$ cat src/rtl/rtc_7seg_scan_gen2.sv
// Real-time clock (24h/12h) with three set modes and a bit-serial six-digit
// 7-segment scan; one clock domain, all timing from one-cycle enable pulses.
module rtc_7seg_scan_gen2 #(
  parameter int SEC_DIV  = 10_000_000,
  parameter int SCAN_DIV = 5_000,
  parameter int DEB_LEN  = 16,
  parameter int BLINK_EN = 1
) (
  input  logic       clk,
  input  logic       rst,
  input  logic       prog_btn,
  input  logic       adj_btn,
  input  logic       fmt_12h,
  input  logic       seg_pol,
  output logic       seg_bit,
  output logic [2:0] seg_sel,
  output logic [2:0] dig_sel,
  output logic       frame_start,
  output logic       ampm,
  output logic [1:0] mode
);
  // state   | meaning
  // RUN     | time advances on sec_tick, all six digits shown
  // SET_SEC | adj bumps seconds, only s_u/s_t shown
  // SET_MIN | adj bumps minutes, only m_u/m_t shown
  // SET_HR  | adj bumps hours, only h_u/h_t shown; leaving restarts the second
  typedef enum logic [1:0] {RUN = 2'd0, SET_SEC = 2'd1, SET_MIN = 2'd2, SET_HR = 2'd3} mode_e;

  localparam int SW = $clog2(SEC_DIV);
  localparam int CW = $clog2(SCAN_DIV + 1);
  localparam int DW = $clog2(DEB_LEN);
  localparam logic [SW-1:0] SEC_LAST  = SW'(SEC_DIV - 1);
  localparam logic [SW-1:0] SEC_HALF  = SW'(SEC_DIV / 2);
  localparam logic [CW-1:0] SCAN_LAST = CW'(SCAN_DIV - 1);
  localparam logic [DW-1:0] DEB_LAST  = DW'(DEB_LEN - 1);

  logic [SW-1:0] sec_cnt_q, sec_cnt_d;
  logic [CW-1:0] scan_cnt_q, scan_cnt_d;
  logic [1:0]    sync1_q, sync1_d, sync2_q, sync2_d, deb_q, deb_d, edge_q, edge_d;
  logic [DW-1:0] deb_cnt_q [2];
  logic [DW-1:0] deb_cnt_d [2];
  mode_e         mode_q, mode_d;
  logic [3:0]    su_q, su_d, mu_q, mu_d;
  logic [2:0]    st_q, st_d, mt_q, mt_d;
  logic [4:0]    hr_q, hr_d;
  logic [2:0]    seg_sel_q, seg_sel_d, dig_sel_q, dig_sel_d;
  logic          frame_q, frame_d;

  logic sec_tick, scan_tick, prog_edge, adj_edge;
  logic s_wrap, m_wrap, inc_s, inc_m, inc_h, shown;
  logic [4:0] h_disp;
  logic [3:0] ht, hu, dig_val;
  logic [6:0] glyph;
  logic [7:0] glyph_ext;

  assign sec_tick  = (sec_cnt_q == SEC_LAST);
  assign scan_tick = (scan_cnt_q == SCAN_LAST);
  assign prog_edge = edge_q[0];
  assign adj_edge  = edge_q[1] & ~edge_q[0];

  // Buttons: index 0 = prog, 1 = adj; stability timer reloads whenever the synced level agrees
  always_comb begin
    sync1_d = {adj_btn, prog_btn};
    sync2_d = sync1_q;
    for (int i = 0; i < 2; i++) begin
      deb_d[i]     = deb_q[i];
      edge_d[i]    = 1'b0;
      deb_cnt_d[i] = DEB_LAST;
      if (sync2_q[i] != deb_q[i]) begin
        if (deb_cnt_q[i] == '0) begin
          deb_d[i]  = sync2_q[i];
          edge_d[i] = sync2_q[i];
        end else begin
          deb_cnt_d[i] = deb_cnt_q[i] - 1'b1;
        end
      end
    end
  end

  always_comb begin
    mode_d = mode_q;
    if (prog_edge) begin
      case (mode_q)
        RUN:     mode_d = SET_SEC;
        SET_SEC: mode_d = SET_MIN;
        SET_MIN: mode_d = SET_HR;
        default: mode_d = RUN;
      endcase
    end
  end

  always_comb begin
    sec_cnt_d  = sec_tick ? '0 : sec_cnt_q + 1'b1;
    scan_cnt_d = scan_tick ? '0 : scan_cnt_q + 1'b1;
    if (prog_edge && mode_q == SET_HR) sec_cnt_d = '0;
  end

  // Set modes bump one field without carrying into the next
  always_comb begin
    su_d = su_q; st_d = st_q; mu_d = mu_q; mt_d = mt_q; hr_d = hr_q;
    s_wrap = (su_q == 4'd9) && (st_q == 3'd5);
    m_wrap = (mu_q == 4'd9) && (mt_q == 3'd5);
    inc_s = ((mode_q == RUN) && sec_tick) || ((mode_q == SET_SEC) && adj_edge);
    inc_m = ((mode_q == RUN) && sec_tick && s_wrap) || ((mode_q == SET_MIN) && adj_edge);
    inc_h = ((mode_q == RUN) && sec_tick && s_wrap && m_wrap) || ((mode_q == SET_HR) && adj_edge);
    if (inc_s) begin
      su_d = (su_q == 4'd9) ? 4'd0 : su_q + 4'd1;
      if (su_q == 4'd9) st_d = (st_q == 3'd5) ? 3'd0 : st_q + 3'd1;
    end
    if (inc_m) begin
      mu_d = (mu_q == 4'd9) ? 4'd0 : mu_q + 4'd1;
      if (mu_q == 4'd9) mt_d = (mt_q == 3'd5) ? 3'd0 : mt_q + 3'd1;
    end
    if (inc_h) hr_d = (hr_q == 5'd23) ? 5'd0 : hr_q + 5'd1;
  end

  always_comb begin
    seg_sel_d = seg_sel_q;
    dig_sel_d = dig_sel_q;
    frame_d   = 1'b0;
    if (scan_tick) begin
      if (seg_sel_q == 3'd6) begin
        seg_sel_d = 3'd0;
        if (dig_sel_q == 3'd5) begin
          dig_sel_d = 3'd0;
          frame_d   = 1'b1;
        end else begin
          dig_sel_d = dig_sel_q + 3'd1;
        end
      end else begin
        seg_sel_d = seg_sel_q + 3'd1;
      end
    end
  end

  always_comb begin
    if (fmt_12h) begin
      if (hr_q == 5'd0)       h_disp = 5'd12;
      else if (hr_q > 5'd12)  h_disp = hr_q - 5'd12;
      else                    h_disp = hr_q;
    end else begin
      h_disp = hr_q;
    end
    if (h_disp >= 5'd20) begin
      ht = 4'd2; hu = 4'(h_disp - 5'd20);
    end else if (h_disp >= 5'd10) begin
      ht = 4'd1; hu = 4'(h_disp - 5'd10);
    end else begin
      ht = 4'd0; hu = h_disp[3:0];
    end
  end

  // Code 10 is the blank glyph
  always_comb begin
    case (dig_sel_q)
      3'd0:    dig_val = su_q;
      3'd1:    dig_val = {1'b0, st_q};
      3'd2:    dig_val = mu_q;
      3'd3:    dig_val = {1'b0, mt_q};
      3'd4:    dig_val = hu;
      3'd5:    dig_val = (fmt_12h && ht == 4'd0) ? 4'd10 : ht;
      default: dig_val = 4'd10;
    endcase
    case (mode_q)
      SET_SEC: shown = (dig_sel_q[2:1] == 2'b00);
      SET_MIN: shown = (dig_sel_q[2:1] == 2'b01);
      SET_HR:  shown = (dig_sel_q[2:1] == 2'b10);
      default: shown = 1'b1;
    endcase
    if ((BLINK_EN != 0) && (mode_q != RUN) && (sec_cnt_q < SEC_HALF)) shown = 1'b0;
    if (!shown) dig_val = 4'd10;
    case (dig_val)
      4'd0:    glyph = 7'b1000000;
      4'd1:    glyph = 7'b1111001;
      4'd2:    glyph = 7'b0100100;
      4'd3:    glyph = 7'b0110000;
      4'd4:    glyph = 7'b0011001;
      4'd5:    glyph = 7'b0010010;
      4'd6:    glyph = 7'b0000010;
      4'd7:    glyph = 7'b1111000;
      4'd8:    glyph = 7'b0000000;
      4'd9:    glyph = 7'b0011000;
      default: glyph = 7'b1111111;
    endcase
    glyph_ext = {1'b1, glyph};
  end

  assign seg_bit     = glyph_ext[seg_sel_q] ^ ~seg_pol;
  assign seg_sel     = seg_sel_q;
  assign dig_sel     = dig_sel_q;
  assign frame_start = frame_q;
  assign ampm        = fmt_12h & (hr_q >= 5'd12);
  assign mode        = mode_q;

  always_ff @(posedge clk) begin
    if (rst) begin
      sec_cnt_q  <= '0;
      scan_cnt_q <= '0;
      sync1_q    <= '0;
      sync2_q    <= '0;
      deb_q      <= '0;
      edge_q     <= '0;
      deb_cnt_q  <= '{default: DEB_LAST};
      mode_q     <= RUN;
      su_q       <= '0;
      st_q       <= '0;
      mu_q       <= '0;
      mt_q       <= '0;
      hr_q       <= '0;
      seg_sel_q  <= '0;
      dig_sel_q  <= '0;
      frame_q    <= 1'b0;
    end else begin
      sec_cnt_q  <= sec_cnt_d;
      scan_cnt_q <= scan_cnt_d;
      sync1_q    <= sync1_d;
      sync2_q    <= sync2_d;
      deb_q      <= deb_d;
      edge_q     <= edge_d;
      deb_cnt_q  <= deb_cnt_d;
      mode_q     <= mode_d;
      su_q       <= su_d;
      st_q       <= st_d;
      mu_q       <= mu_d;
      mt_q       <= mt_d;
      hr_q       <= hr_d;
      seg_sel_q  <= seg_sel_d;
      dig_sel_q  <= dig_sel_d;
      frame_q    <= frame_d;
    end
  end
endmodule

$ cat config.mk
export PLATFORM = ihp-sg13g2
export DESIGN_NAME = rtc_7seg_scan_gen2
export DESIGN_NICKNAME = d
export VERILOG_FILES = /design/src/rtl/rtc_7seg_scan_gen2.sv
export SDC_FILE = /design/constraint.sdc
export NUM_CORES = 1
export LEC_CHECK = 0
export ABC_CLOCK_PERIOD_IN_PS = 2300
export BUFFER_PORTS_ARGS = -buffer_cell sg13g2_buf_2
export CAP_MARGIN = 20
export CORE_MARGIN = 20
export CORE_UTILIZATION = 30
export CTS_BUF_LIST = sg13g2_buf_8
export DETAILED_ROUTE_END_ITERATION = 12
export SKIP_LAST_GASP = 1
export SLEW_MARGIN = 20
export SYNTH_ARGS = -nofsm -noshare
export SYNTH_HDL_FRONTEND = slang
export SYNTH_SLANG_ARGS = --single-unit
$ cat constraint.sdc
create_clock -name clk -period 2.3 [get_ports clk]
set_clock_uncertainty 0.2 [all_clocks]
set_input_delay 0.23 -clock clk [delete_from_list [all_inputs] [get_ports clk]]
set_output_delay 0.23 -clock clk [all_outputs]
set_load 0.05 [all_outputs]
# [Word-level counts from Yosys, hierarchy flattened]
# Memories as Yosys holds them, arrays and structs flattened.
# Index checks and enable logic that the tools add are counted.
[word_totals] reg_bits=81 mem_bits_ro=112 inputBits=6 output_inout_bits=11 word_cells=128 mem_count=1
[classes] add_sub_neg=14 n_lt_le_gt_ge=6 n_eq_ne=20 muxes=23 bitwise_logic=11 reduce_logical=34
[mem_list] memory="(name not given)" words=16 width=7 rd=1 rd_ports_with_merged_regs=0 write_ports=0 line_no="172" source="case (dig_val)"
[op_table] cell="$add 24x1->24 const B" count=1
[op_table] cell="$eq 24x24->1 const B" count=1
[op_table] cell="$lt 24x23->1 const B" count=1
[op_table] cell="$mux 4" count=6
[op_table] cell="$pmux 4 s6" count=1
[op_table] cell="$mux 5" count=4
[op_table] cell="$reduce_or 3->1" count=6
[op_table] cell="$eq 3x3->1 const B" count=5
[op_table] cell="$add 13x1->13 const B" count=1
[op_table] cell="$eq 13x13->1 const B" count=1
[op_table] cell="$add 3x1->3 const B" count=4
[op_table] cell="$logic_not 4->1" count=3
[op_table] cell="$mux 3" count=4
[op_table] cell="$logic_and 1x1->1" count=11
[op_table] cell="$ge 5x4->1 const B" count=2
[op_table] cell="$reduce_and 2->1" count=5
[op_table] cell="$add 4x1->4 const B" count=2
[op_table] cell="$eq 4x4->1 const B" count=2
[op_table] cell="$not 1->1" count=8
[op_table] cell="$sub 4x1->4 const B" count=2
[op_table] cell="$eq 2x2->1 const B" count=3
[op_table] cell="$eq 3x2->1 const B" count=2
[op_table] cell="$pmux 2 s3" count=1
[op_table] cell="$add 5x1->5 const B" count=1
[op_table] cell="22 further kinds" count=31

# [Longest topological paths before layout]
# Gate-level depths: netlist of run 1.
# An unclocked memory read counts as a cell.
[depth] depth_word=16 depth_mapped=13 ltp_nobuf=10

# [Worst setup path before layout of run 1]
# No wires, ideal clock.
[synth_path] path_kind="register -> output" from="register dig_sel_q[1], in the netlist dig_sel[1]" to="output seg_bit" arrival_time_ns=1.940 required_ns=1.870 setup_slack_ns=-0.070 stages_incl_launch_ff=12 path_cell_list="dfrbpq_1 > buf_2 > mux4_1 > a22oi_1 > o21ai_1 > buf_1 > nand3_1 > mux2_1 > a221oi_1 > nor4_1 > mux2_1 > xor2_1"
[synth_via] elab_chain_len=8 word_cells_on_any_way=17
[synth_rtl] item="from (decl)" line_no="46" source="logic [2:0] seg_sel_q, seg_sel_d, dig_sel_q, dig_sel_d;"
[synth_rtl] item="from (signal assigned)" line_no="228" source="dig_sel_q <= dig_sel_d;"
[synth_rtl] item="$eq 2x2->1, or another cell as far along" line_no="167" source="SET_HR: shown = (dig_sel_q[2:1] == 2'b10);"
[synth_rtl] item="$pmux 1 s3" line_no="164" source="case (mode_q)"
[synth_rtl] item="$mux 1" line_no="170" source="if ((BLINK_EN != 0) && (mode_q != RUN) && (sec_cnt_q < SEC_HALF)) shown = 1'b0;"
[synth_rtl] item="$mux 4 (*)" line_no="171" source="if (!shown) dig_val = 4'd10;"
[synth_rtl] item="$mem_v2 16x7 (*)"
[synth_rtl] item="$bmux 1 s3 (*)" line_no="188" source="assign seg_bit = glyph_ext[seg_sel_q] ^ ~seg_pol;"
[synth_rtl] item="$mux 1 (not written as such) (*)" line_no="188"
[synth_rtl] item="$xor 1x1->1 (*)" line_no="188"
[synth_rtl] item="to (decl)" line_no="15" source="output logic seg_bit,"
# Every way passes the cells marked *; elsewhere a longest branch is shown, timed or not. The select of a mux whose other input is x is not followed.

# [Worst setup path after layout of run 1]
[layout_path] from="register hr_q[3]" to="output seg_bit"
[layout_via] elab_chain_len=16 word_cells_on_any_way=23
[layout_rtl] item="from (decl)" line_no="45" source="logic [4:0] hr_q, hr_d;"
[layout_rtl] item="from (signal assigned)" line_no="226" source="hr_q <= hr_d;"
[layout_rtl] item="$sub 5x4->5 / $gt 5x4->1 (equally long branches)" line_no="139" source="else if (hr_q > 5'd12) h_disp = hr_q - 5'd12;"
[layout_rtl] item="$mux 5" line_no="139"
[layout_rtl] item="$mux 5" line_no="138" source="if (hr_q == 5'd0) h_disp = 5'd12;"
[layout_rtl] item="$mux 5 (*)" line_no="137" source="if (fmt_12h) begin"
[layout_rtl] item="$ge 5x4->1" line_no="146" source="end else if (h_disp >= 5'd10) begin"
[layout_rtl] item="$mux 1" line_no="146"
[layout_rtl] item="$mux 2" line_no="144" source="if (h_disp >= 5'd20) begin"
[layout_rtl] item="$logic_not 4->1" line_no="161" source="3'd5: dig_val = (fmt_12h && ht == 4'd0) ? 4'd10 : ht;"
[layout_rtl] item="$logic_and 1x1->1" line_no="161"
[layout_rtl] item="$mux 4" line_no="161"
[layout_rtl] item="$pmux 4 s6 (*)" line_no="155" source="case (dig_sel_q)"
[layout_rtl] item="$mux 4 (*)" line_no="171"
[layout_rtl] item="$mem_v2 16x7 (*)"
[layout_rtl] item="$bmux 1 s3 (*)" line_no="188"
[layout_rtl] item="$mux 1 (not written as such) (*)" line_no="188"
[layout_rtl] item="$xor 1x1->1 (*)" line_no="188"
# Marks and branches as above.

==> results of run 1 <==
-- per-layer routing --
metal	wire length [um]	up-vias
Metal1	-	2097
Metal2	7039	1628
Metal3	5449	36
Metal4	138	0
Metal5	0	-
-- cell families after synthesis --
| logic type | count (synthesis) |
|---|---|
| buffers and inverters | 56 |
| other | 1 |
| XOR/XNOR | 50 |
| multiplexers | 7 |
| AND/OR/NAND/NOR | 281 |
| AO/OA/AOI/OAI | 68 |
| flip-flops | 81 |
-- layout make-up --
type	instances	area (um2)	area share
clock buffer	17	401.0	0.04051
inverter	20	108.9	0.01100
clock inverter	15	81.65	0.008248
sequential	81	3979	0.4019
tie	81	587.9	0.05938
multi-input combinational	406	4097	0.4139
timing repair buffer	74	644.1	0.06507
-- worst paths after layout --
check | endpoint
max | seg_bit
min | sync2_q[1]
max reg2reg | sec_cnt_q[23]
min reg2reg | sync2_q[1]
-- state kept, by name, indices dropped and copies added (netlist names) --
name         cells
sync1_q          2
dig_sel          3
deb_cnt_q        8
sync2_q          2
mu_q             4
frame_start      1
mt_q             3
scan_cnt_q      13
mode             2
su_q             4
deb_q            2
edge_q           2
st_q             3
seg_sel          3
sec_cnt_q       24
hr_q             5
-- report_power, final --
part	internal (W)	switching, W
sequential	0.00190	0.00000619
clock	0.000557	0.000391
combinational	0.0000217	0.0000391
-- stage by stage --
stage	setup TNS [ns]	instance area (um2)	total power (W)	std cells	util
floorplan	0	9087	0.001966	624	-
global placement	0	9282	0.001980	654	0.3399
detailed placement	0	9282	0.001981	654	0.3399
CTS	-0.1242	9867	0.002948	691	0.3613
global route	-0.3091	9899	0.003013	694	0.3625
finish	-0.1141	9899	0.002918	694	0.3625
-- cell usage after synthesis (all sizes together) (4+ instances only) --
cell    instances
a21o            8
a21oi          25
a221oi          4
a22oi           6
and2           14
and3            6
and4            4
buf            36
dfrbpq         81
inv            20
mux2            4
nand2          52
nand2b         17
nand3          24
nand4          13
nor2           84
nor2b          17
nor3           19
nor4           12
o21ai          25
or2            10
or3             4
xnor2          26
xor2           24
-- timing repair --
| action | CTS | global route |
|---|---|---|
| endpoints found under the setup margin | 1 | 1 |
| endpoints found under the hold margin | 2 | 0 |
| setup buffers | 3 | 3 |
| pin swaps | 4 | 1 |
| hold buffers | 2 | 0 |
| gates resized for setup | 10 | 3 |
==> run_results.csv, run 1 <==
group,metric,value,unit
run_status,status,"finished, violations left",
run_status,failed_checks,"max-fanout violations, negative setup slack",
critical_path,critPathBufInv,3,
route,drt-total-wl,12630,um
cells_and_area,final_common_cell,"nor2_1",
clock_tree,clk_pin_slew,0.03,ns
critical_path,critPathCaptureType,"output port",
critical_path,r2r_setup_slack,0.19,ns
critical_path,critPathMaxStageDelay,0.21,ns
critical_path,reg2reg_depth,10,
critical_path,arrival,1.98,ns
route,routedWlPerCell,18.19,um
timing,period_needed,2.414,ns
global_routing,grt_pass1_vias,3749,
floorplanning,nWellTaps,0,
floorplanning,core,0.02731,mm2
route,post-route-drc-count,0,
route,vias,3761,
yosys,synth_xor_area_frac,0.08542,
yosys,synth-compound-area-share,0.08176,
critical_path,r2r-start,"sec_cnt_q[0]",
global_routing,grt_max_degree,17,
timing,layout_setup_ws,-0.1141,ns
cells_and_area,layout.nets,687,
placement,hpwl,9381,um
cells_and_area,fill_cells,1773,
clock_tree,cts_made_buffers,17,
critical_path,crit_path_top_delay_cell,"dfrbpq_2",
hold_path,hp-start,"sync1_q[1]",
floorplanning,die_area,0.04339,mm2
hold_path,min_path_cells,1,
clock_tree,h-tree-depth,4,
global_routing,grt_first_pass_wirelength,21140,um
yosys,yosys.area_share.simple,0.2894,
global_routing,globalRoutemetal4Util,0,
clock_tree,cts_num_sinks,81,
clock_tree,clockBufferDepth,2,
yosys,ys_types,36,
placement,gp_congestion,0.4618,
floorplanning,initial_core_util,0.3112,
yosys,synth_comb_area_leader,"simple AND/OR/NAND/NOR gates",
global_routing,antenna_found_initial,0,
critical_path,crit_type,"flip-flop to output port",
route,drt_iter0_drc,187,
timing,rsz0062_at_grt,"yes",
global_routing,grt_use_total,0.04168,
flow_run,drv_cap,0,
critical_path,cpLargestDelayFamily,"compound AO/OA/AOI/OAI gates",
timing,worstMarginPinSlew,0.3541,ns
pwr,vdd.ir_drop.worst,6.012,mV
timing,relSlewSlack,0.8588,
global_routing,grt.busiest_layer,"Metal2",
cells_and_area,drive_above_1_share,0.09078,
yosys,synthFlopType,"dfrbpq_1",
critical_path,crit_cells,13,
clock_tree,tritoncts,"built",
yosys,ys_seq_elements,81,
route,first_pass_iters,4,
timing,fin_crit_sh,1.050,
critical_path,path_cells,"buf_8 -> or2_1 -> mux2_1 -> a221oi_1 -> o21ai_1 -> buf_2 -> nand3_1 -> mux2_1 -> a221oi_1 -> nor4_1 -> mux2_1 -> xor2_1 -> buf_8",
yosys,syn-cell-area,0.008497,mm2
timing,hold_ws,0.05620,ns
yosys,synthMuxAreaShare,0.02200,
placement,post-place-ws,0.02129,ns
timing,drv_fanout,1,
yosys,synth_top_area_share,0.4670,
route,antenna_left,0,
cells_and_area,final_cell_mix,"nor2_1 (84), tiehi (81), dfrbpq_1 (75)",
yosys,synthCells,544,
placement,io_buffers,16,
floorplanning,ios,17,
timing,finalSetupViolations,1,
yosys,syn_area_per_cell,15.62,um2
pwr,power_leakage,1123,nW
yosys,yosys_warnings,1,
critical_path,crit_top_cell,"mux2_1",
timing,max_freq,414.2,MHz
floorplanning,die_y,208.3,um
critical_path,cp-startpoint,"hr_q[3]",
hold_path,hold_path_class,"flip-flop to flip-flop",
yosys,yosys-top-cells-area,"dfrbpq_1 (47%), nor2_1 (7.2%), xnor2_1 (4.4%), nand2_1 (4.3%), xor2_1 (4.1%)",
pwr,p_per_area,294.7,mW/mm2
clock_tree,cts_root_buffer,"buf_8",
global_routing,grt_use_metal2,0.1055,
floorplanning,num_rows,43,
cells_and_area,syn_to_final_growth,16.51,%
route,routed_via_density,5.419,
clock_tree,worstSkewPairLatency,0.24,ns
critical_path,start_kind,"flip-flop",
floorplanning,fp.dieW,208.3,um
timing,timing_hold_violations_final,0,
critical_path,worst_ep_required_time,1.87,ns
global_routing,grtUsagemetal3,0.06548,
cells_and_area,antennaDiodeCount,0,
global_routing,grt.overflow.total,0,
yosys,yosysTopAreaCell,"dfrbpq_1",
yosys,yosysSeqAreaShare,0.4670,
timing,final_max_slew_viol_count,0,
critical_path,worst-path-max-fanout,7,
Power figures use the tool's default switching activity.
==> run 2: changes to the inputs <==
Settings changed: SKIP_CTS_REPAIR_TIMING set to 1.
==> run_results.csv, run 2 (synthesis gave the netlist of run 1 again) <==
group,metric,value,unit
global_routing,grt_first_pass_wirelength,21040,um
clock_tree,clk_pin_slew,0.03,ns
cells_and_area,top_register,"sec_cnt_q",
floorplanning,num_rows,43,
clock_tree,tritoncts,"built",
timing,max_freq,411.4,MHz
pwr,pwr-share-seq,0.654,
placement,placed_cell_area,0.009282,mm2
cells_and_area,antennaDiodeCount,0,
route,routed_via_density,5.345,
floorplanning,die_area,0.04339,mm2
critical_path,arrival,2.00,ns
critical_path,start_kind,"flip-flop",
route,antenna_left,0,
clock_tree,worstSkewPairLatency,0.24,ns
clock_tree,cts_made_buffers,17,
cells_and_area,largest_reg_flops,24,
critical_path,critPathCaptureType,"output port",
floorplanning,fp.dieW,208.3,um
cells_and_area,final_common_cell,"nor2_1",
placement,io_buffers,16,
pwr,vdd.ir_drop.worst,5.999,mV
critical_path,crit_type,"flip-flop to output port",
clock_tree,cts_num_sinks,81,
route,vias,3715,
flow_run,drv_cap,0,
pwr,p_per_area,294.1,mW/mm2
cells_and_area,final_cell_mix,"nor2_1 (84), tiehi (81), dfrbpq_1 (74)",
global_routing,grt_pass1_vias,3717,
placement,dp.cells,654,
timing,rsz0062_at_grt,"yes",
floorplanning,core,0.02731,mm2
critical_path,worst_ep_required_time,1.87,ns
cells_and_area,post-route-util,0.3632,
floorplanning,nWellTaps,0,
cells_and_area,stdcell_area,0.009918,mm2
clock_tree,h-tree-depth,4,
global_routing,grt_max_degree,17,
cells_and_area,fill_cells,1766,
cells_and_area,reg.largest.list,"sec_cnt_q (24), scan_cnt_q (13), deb_cnt_q (8)",
timing,fin_crit_sh,1.057,
cells_and_area,layout.cells.non_filler,695,
global_routing,grt.overflow.total,0,
route,wl_metal3,5417,um
pwr,power_leakage,1123,nW
run_status,status,"finished, violations left",
timing,relSlewSlack,0.8551,
floorplanning,initial_core_util,0.3112,
timing,worstMarginPinSlew,0.3632,ns
critical_path,worst-path-max-fanout,7,
global_routing,antenna_found_initial,0,
route,metal2_length,6990,um
timing,final_max_slew_viol_count,0,
pwr,swShare,0.1494,
cells_and_area,layout.nets,688,
route,post-route-drc-count,0,
route,wl_metal4,132,um
timing,timing_hold_violations_final,0,
global_routing,grt_use_total,0.04148,
run_status,failed_checks,"max-fanout violations, negative setup slack",
clock_tree,clockBufferDepth,2,
route,drt-total-wl,12540,um
route,drt_iter0_drc,162,
pwr,internal_power,0.002480,W
cells_and_area,drive_above_1_share,0.08921,
pwr,clkPwrFrac,0.325,
timing,layout_setup_ws,-0.1305,ns
placement,gp_congestion,0.4618,
route,routedWlPerCell,18.04,um
floorplanning,die_y,208.3,um
floorplanning,ios,17,
route,first_pass_iters,4,
clock_tree,cts_root_buffer,"buf_8",
placement,hpwl,9381,um
timing,fin_setup_tns,-0.1305,ns
timing,drv_fanout,1,
pwr,combPwrFrac,0.021,
hold_path,hold_path_class,"flip-flop to flip-flop",
pwr,switching_power,0.0004358,W
cells_and_area,syn_to_final_growth,16.72,%
timing,period_needed,2.431,ns
timing,finalSetupViolations,1,
==> run 2: layer usage <==
| layer | share of wire | up-vias | global-route usage |
|---|---|---|---|
| Metal4 | 0.011 | 0 | 0 |
| Metal3 | 0.43 | 30 | 0.06508 |
| Metal1 | - | 2101 | - |
| Metal2 | 0.56 | 1584 | 0.1051 |
| Metal5 | 0 | - | 0 |
==> run 2: layout make-up <==
class	instances	area, um2	share of cell area
inverter	20	108.9	0.01098
clock inverter	15	81.65	0.008233
sequential	81	3981	0.4014
timing repair buffer	75	647.7	0.06531
tie	81	587.9	0.05928
clock buffer	17	401.0	0.04043
multi-input combinational	406	4110	0.4144
==> run 2: path summary, 6_finish.rpt <==
path	from	end	slack, ns	depth (start not counted)
max	hr_q[2]	seg_bit	-0.13	13
min	sync1_q[1]	sync2_q[1]	0.06	1
max reg2reg	sec_cnt_q[0]	sec_cnt_q[23]	0.19	10
min reg2reg	sync1_q[1]	sync2_q[1]	0.06	1
==> run 2: worst max-delay path: stages, from the launching register on <==
cell      delay (ns)
dfrbpq_2        0.23
buf_2           0.12
nand2_1         0.08
nor3_1          0.11
a221oi_1        0.07
o21ai_1         0.18
buf_2           0.15
nand3_1         0.09
mux2_1          0.14
a221oi_1        0.18
nor4_2          0.07
mux2_1          0.13
xor2_1          0.11
buf_8           0.12
==> run 2: through the flow <==
| stage | total power, W | hold slack (ns) | setup slack [ns] |
|---|---|---|---|
| after floorplan | 0.001966 | 0.04636 | 0.003469 |
| after global placement | 0.001980 | 0.04958 | 0.02544 |
| after detailed placement | 0.001981 | 0.04776 | 0.02129 |
| after CTS | 0.002944 | -0.06548 | -0.2256 |
| after global routing | 0.003013 | 0.06347 | -0.3224 |
| final | 0.002917 | 0.05619 | -0.1305 |
==> run 2: power by group through the flow <==
stage / clock [W] / sequential (W) / combinational [W]
2_1_floorplan: 0 / 0.00192 / 0.0000420
3_3_place_gp: 0 / 0.00192 / 0.0000558
3_5_place_dp: 0 / 0.00192 / 0.0000561
4_1_cts: 0.000981 / 0.00191 / 0.0000564
5_1_grt: 0.00104 / 0.00191 / 0.0000703
6_report: 0.000949 / 0.00191 / 0.0000608
==> run 3: changes to the inputs <==
Settings changed: SETUP_SLACK_MARGIN set to 0.3.
==> run_results.csv, run 3 (synthesis gave the netlist of run 1 again) <==
group,metric,value,unit
timing,rsz0062_at_grt,"yes",
clock_tree,cts_num_sinks,81,
floorplanning,die_y,208.3,um
critical_path,r2r-start,"sec_cnt_q[3]",
timing,layout_setup_ws,-0.1520,ns
critical_path,path_cells,"nor2b_1 -> a21o_1 -> a221oi_1 -> buf_1 -> o21ai_1 -> nor4_1 -> a21o_1 -> nand4_1 -> nand3_1 -> mux2_1 -> xor2_1 -> buf_8",
clock_tree,clk_pin_slew,0.03,ns
placement,placed_cell_area,0.009284,mm2
route,routed_via_density,5.313,
timing,worstMarginPinSlew,0.3455,ns
global_routing,grt_use_total,0.03991,
route,post-route-drc-count,0,
critical_path,timing.rr.end,"hr_q[3]",
critical_path,cpLargestDelayFamily,"compound AO/OA/AOI/OAI gates",
placement,io_buffers,16,
cells_and_area,top_register,"sec_cnt_q",
floorplanning,initial_core_util,0.3112,
route,drt_iter0_drc,148,
flow_run,drv_cap,0,
pwr,power_leakage,1118,nW
floorplanning,nWellTaps,0,
critical_path,start_kind,"flip-flop",
timing,period_needed,2.452,ns
floorplanning,fp.dieW,208.3,um
clock_tree,tritoncts,"built",
cells_and_area,reg.largest.list,"sec_cnt_q (24), scan_cnt_q (13), deb_cnt_q (8)",
critical_path,critPathBufInv,2,
placement,hpwl,9343,um
clock_tree,worstSkewPairLatency,0.23,ns
route,vias,3767,
cells_and_area,largest_reg_flops,24,
global_routing,grt_max_degree,17,
critical_path,arrival,2.02,ns
cells_and_area,layout.nets,702,
critical_path,crit_type,"flip-flop to output port",
cells_and_area,final_common_cell,"nor2_1",
placement,dp.cells,656,
timing,fin_setup_tns,-0.1520,ns
hold_path,min_to,"sec_cnt_q[6]",
global_routing,antenna_found_initial,0,
critical_path,worst-path-max-fanout,8,
route,routedWlPerCell,17.96,um
cells_and_area,antennaDiodeCount,0,
clock_tree,clockBufferDepth,2,
global_routing,grt_first_pass_wirelength,20580,um
run_status,status,"finished, violations left",
critical_path,critPathCaptureType,"output port",
critical_path,r2r_setup_slack,0.25,ns
cells_and_area,post-route-util,0.3683,
clock_tree,cts_root_buffer,"buf_8",
timing,finalSetupViolations,1,
cells_and_area,stdcell_area,0.01006,mm2
timing,fin_crit_sh,1.066,
floorplanning,num_rows,43,
run_status,failed_checks,"max-fanout violations, negative setup slack",
floorplanning,die_area,0.04339,mm2
cells_and_area,final_cell_mix,"nor2_1 (83), tiehi (81), dfrbpq_1 (71)",
hold_path,hp-start,"rst",
cells_and_area,drive_above_1_share,0.1058,
cells_and_area,syn_to_final_growth,18.36,%
critical_path,worst_ep_required_time,1.87,ns
cells_and_area,layout.cells.non_filler,709,
clock_tree,h-tree-depth,4,
route,first_pass_iters,4,
pwr,total_power,0.002913,W
route,antenna_left,0,
pwr,vdd.ir_drop.worst,3.385,mV
floorplanning,core,0.02731,mm2
timing,relSlewSlack,0.8622,
hold_path,hold_path_class,"primary input to flip-flop",
route,drt-total-wl,12730,um
global_routing,grt_pass1_vias,3642,
critical_path,crit_path_top_delay_cell,"dfrbpq_1",
critical_path,critPathMaxStageDelay,0.26,ns
timing,drv_fanout,1,
placement,gp_congestion,0.4645,
timing,final_max_slew_viol_count,0,
pwr,p_per_area,289.7,mW/mm2
timing,timing_hold_violations_final,0,
global_routing,grt.overflow.total,0,
critical_path,reg2reg_depth,11,
critical_path,crit_top_cell,"a21o_1",
timing,max_freq,407.8,MHz
clock_tree,cts_made_buffers,17,
hold_path,min_path_cells,3,
cells_and_area,fill_cells,1744,
floorplanning,ios,17,
==> run 3: changes by cell type in the layout (fill, tap and decap cells not counted), sizes merged <==
cell,delta
buf,+14
==> run 3: area by class of cell <==
cell class / instances / area (um2) / area share
Clock buffer: 17 / 401.0 / 0.03987
Clock inverter: 15 / 81.65 / 0.008118
Inverter: 20 / 108.9 / 0.01082
Multi-Input combinational cell: 406 / 4139 / 0.4115
Sequential cell: 81 / 3986 / 0.3964
Tie cell: 81 / 587.9 / 0.05845
Timing Repair Buffer: 89 / 753.0 / 0.07487
==> run 3: worst max path at each step <==
stage	startpoint	end	depth (start not counted)
6_report	hr_q[4]	seg_bit	12
2_1_floorplan	hr_q[3]	seg_bit	13
5_1_grt	hr_q[4]	seg_bit	12
3_3_place_gp	fmt_12h	seg_bit	14
3_5_place_dp	fmt_12h	seg_bit	14
4_1_cts	hr_q[3]	seg_bit	14
==> run 3: tightest hold or removal path: cells and delay by family <==
family / cells / cell delay [ns]
AOI/OAI and AO/OA: 1 / 0.10
and+or+nand+nor: 1 / 0.04
buffers and inverters: 1 / 0.08
==> run 3: metal layers <==
metal   vias up  routed length [um]  track usage
Metal4        0                 195            0
Metal3       40                5327      0.06306
Metal1     2120                   -            -
Metal2     1607                7211       0.1006
Metal5        -                   0            0
==> run 3: per-stage QoR <==
stage	setup slack, ns	hold WS [ns]
2_1_floorplan	0.02028	0.04636
3_3_place_gp	0.03413	0.04833
3_5_place_dp	0.02499	0.05001
4_1_cts	-0.2151	-0.06655
5_1_grt	-0.3514	0.06808
6_report	-0.1520	0.05078
==> run 3: power by group <==
group | internal (W) | switching (W)
Sequential | 0.00190 | 0.00000605
Combinational | 0.0000218 | 0.0000392
Clock | 0.000557 | 0.000386
Total | 0.00248 | 0.000431
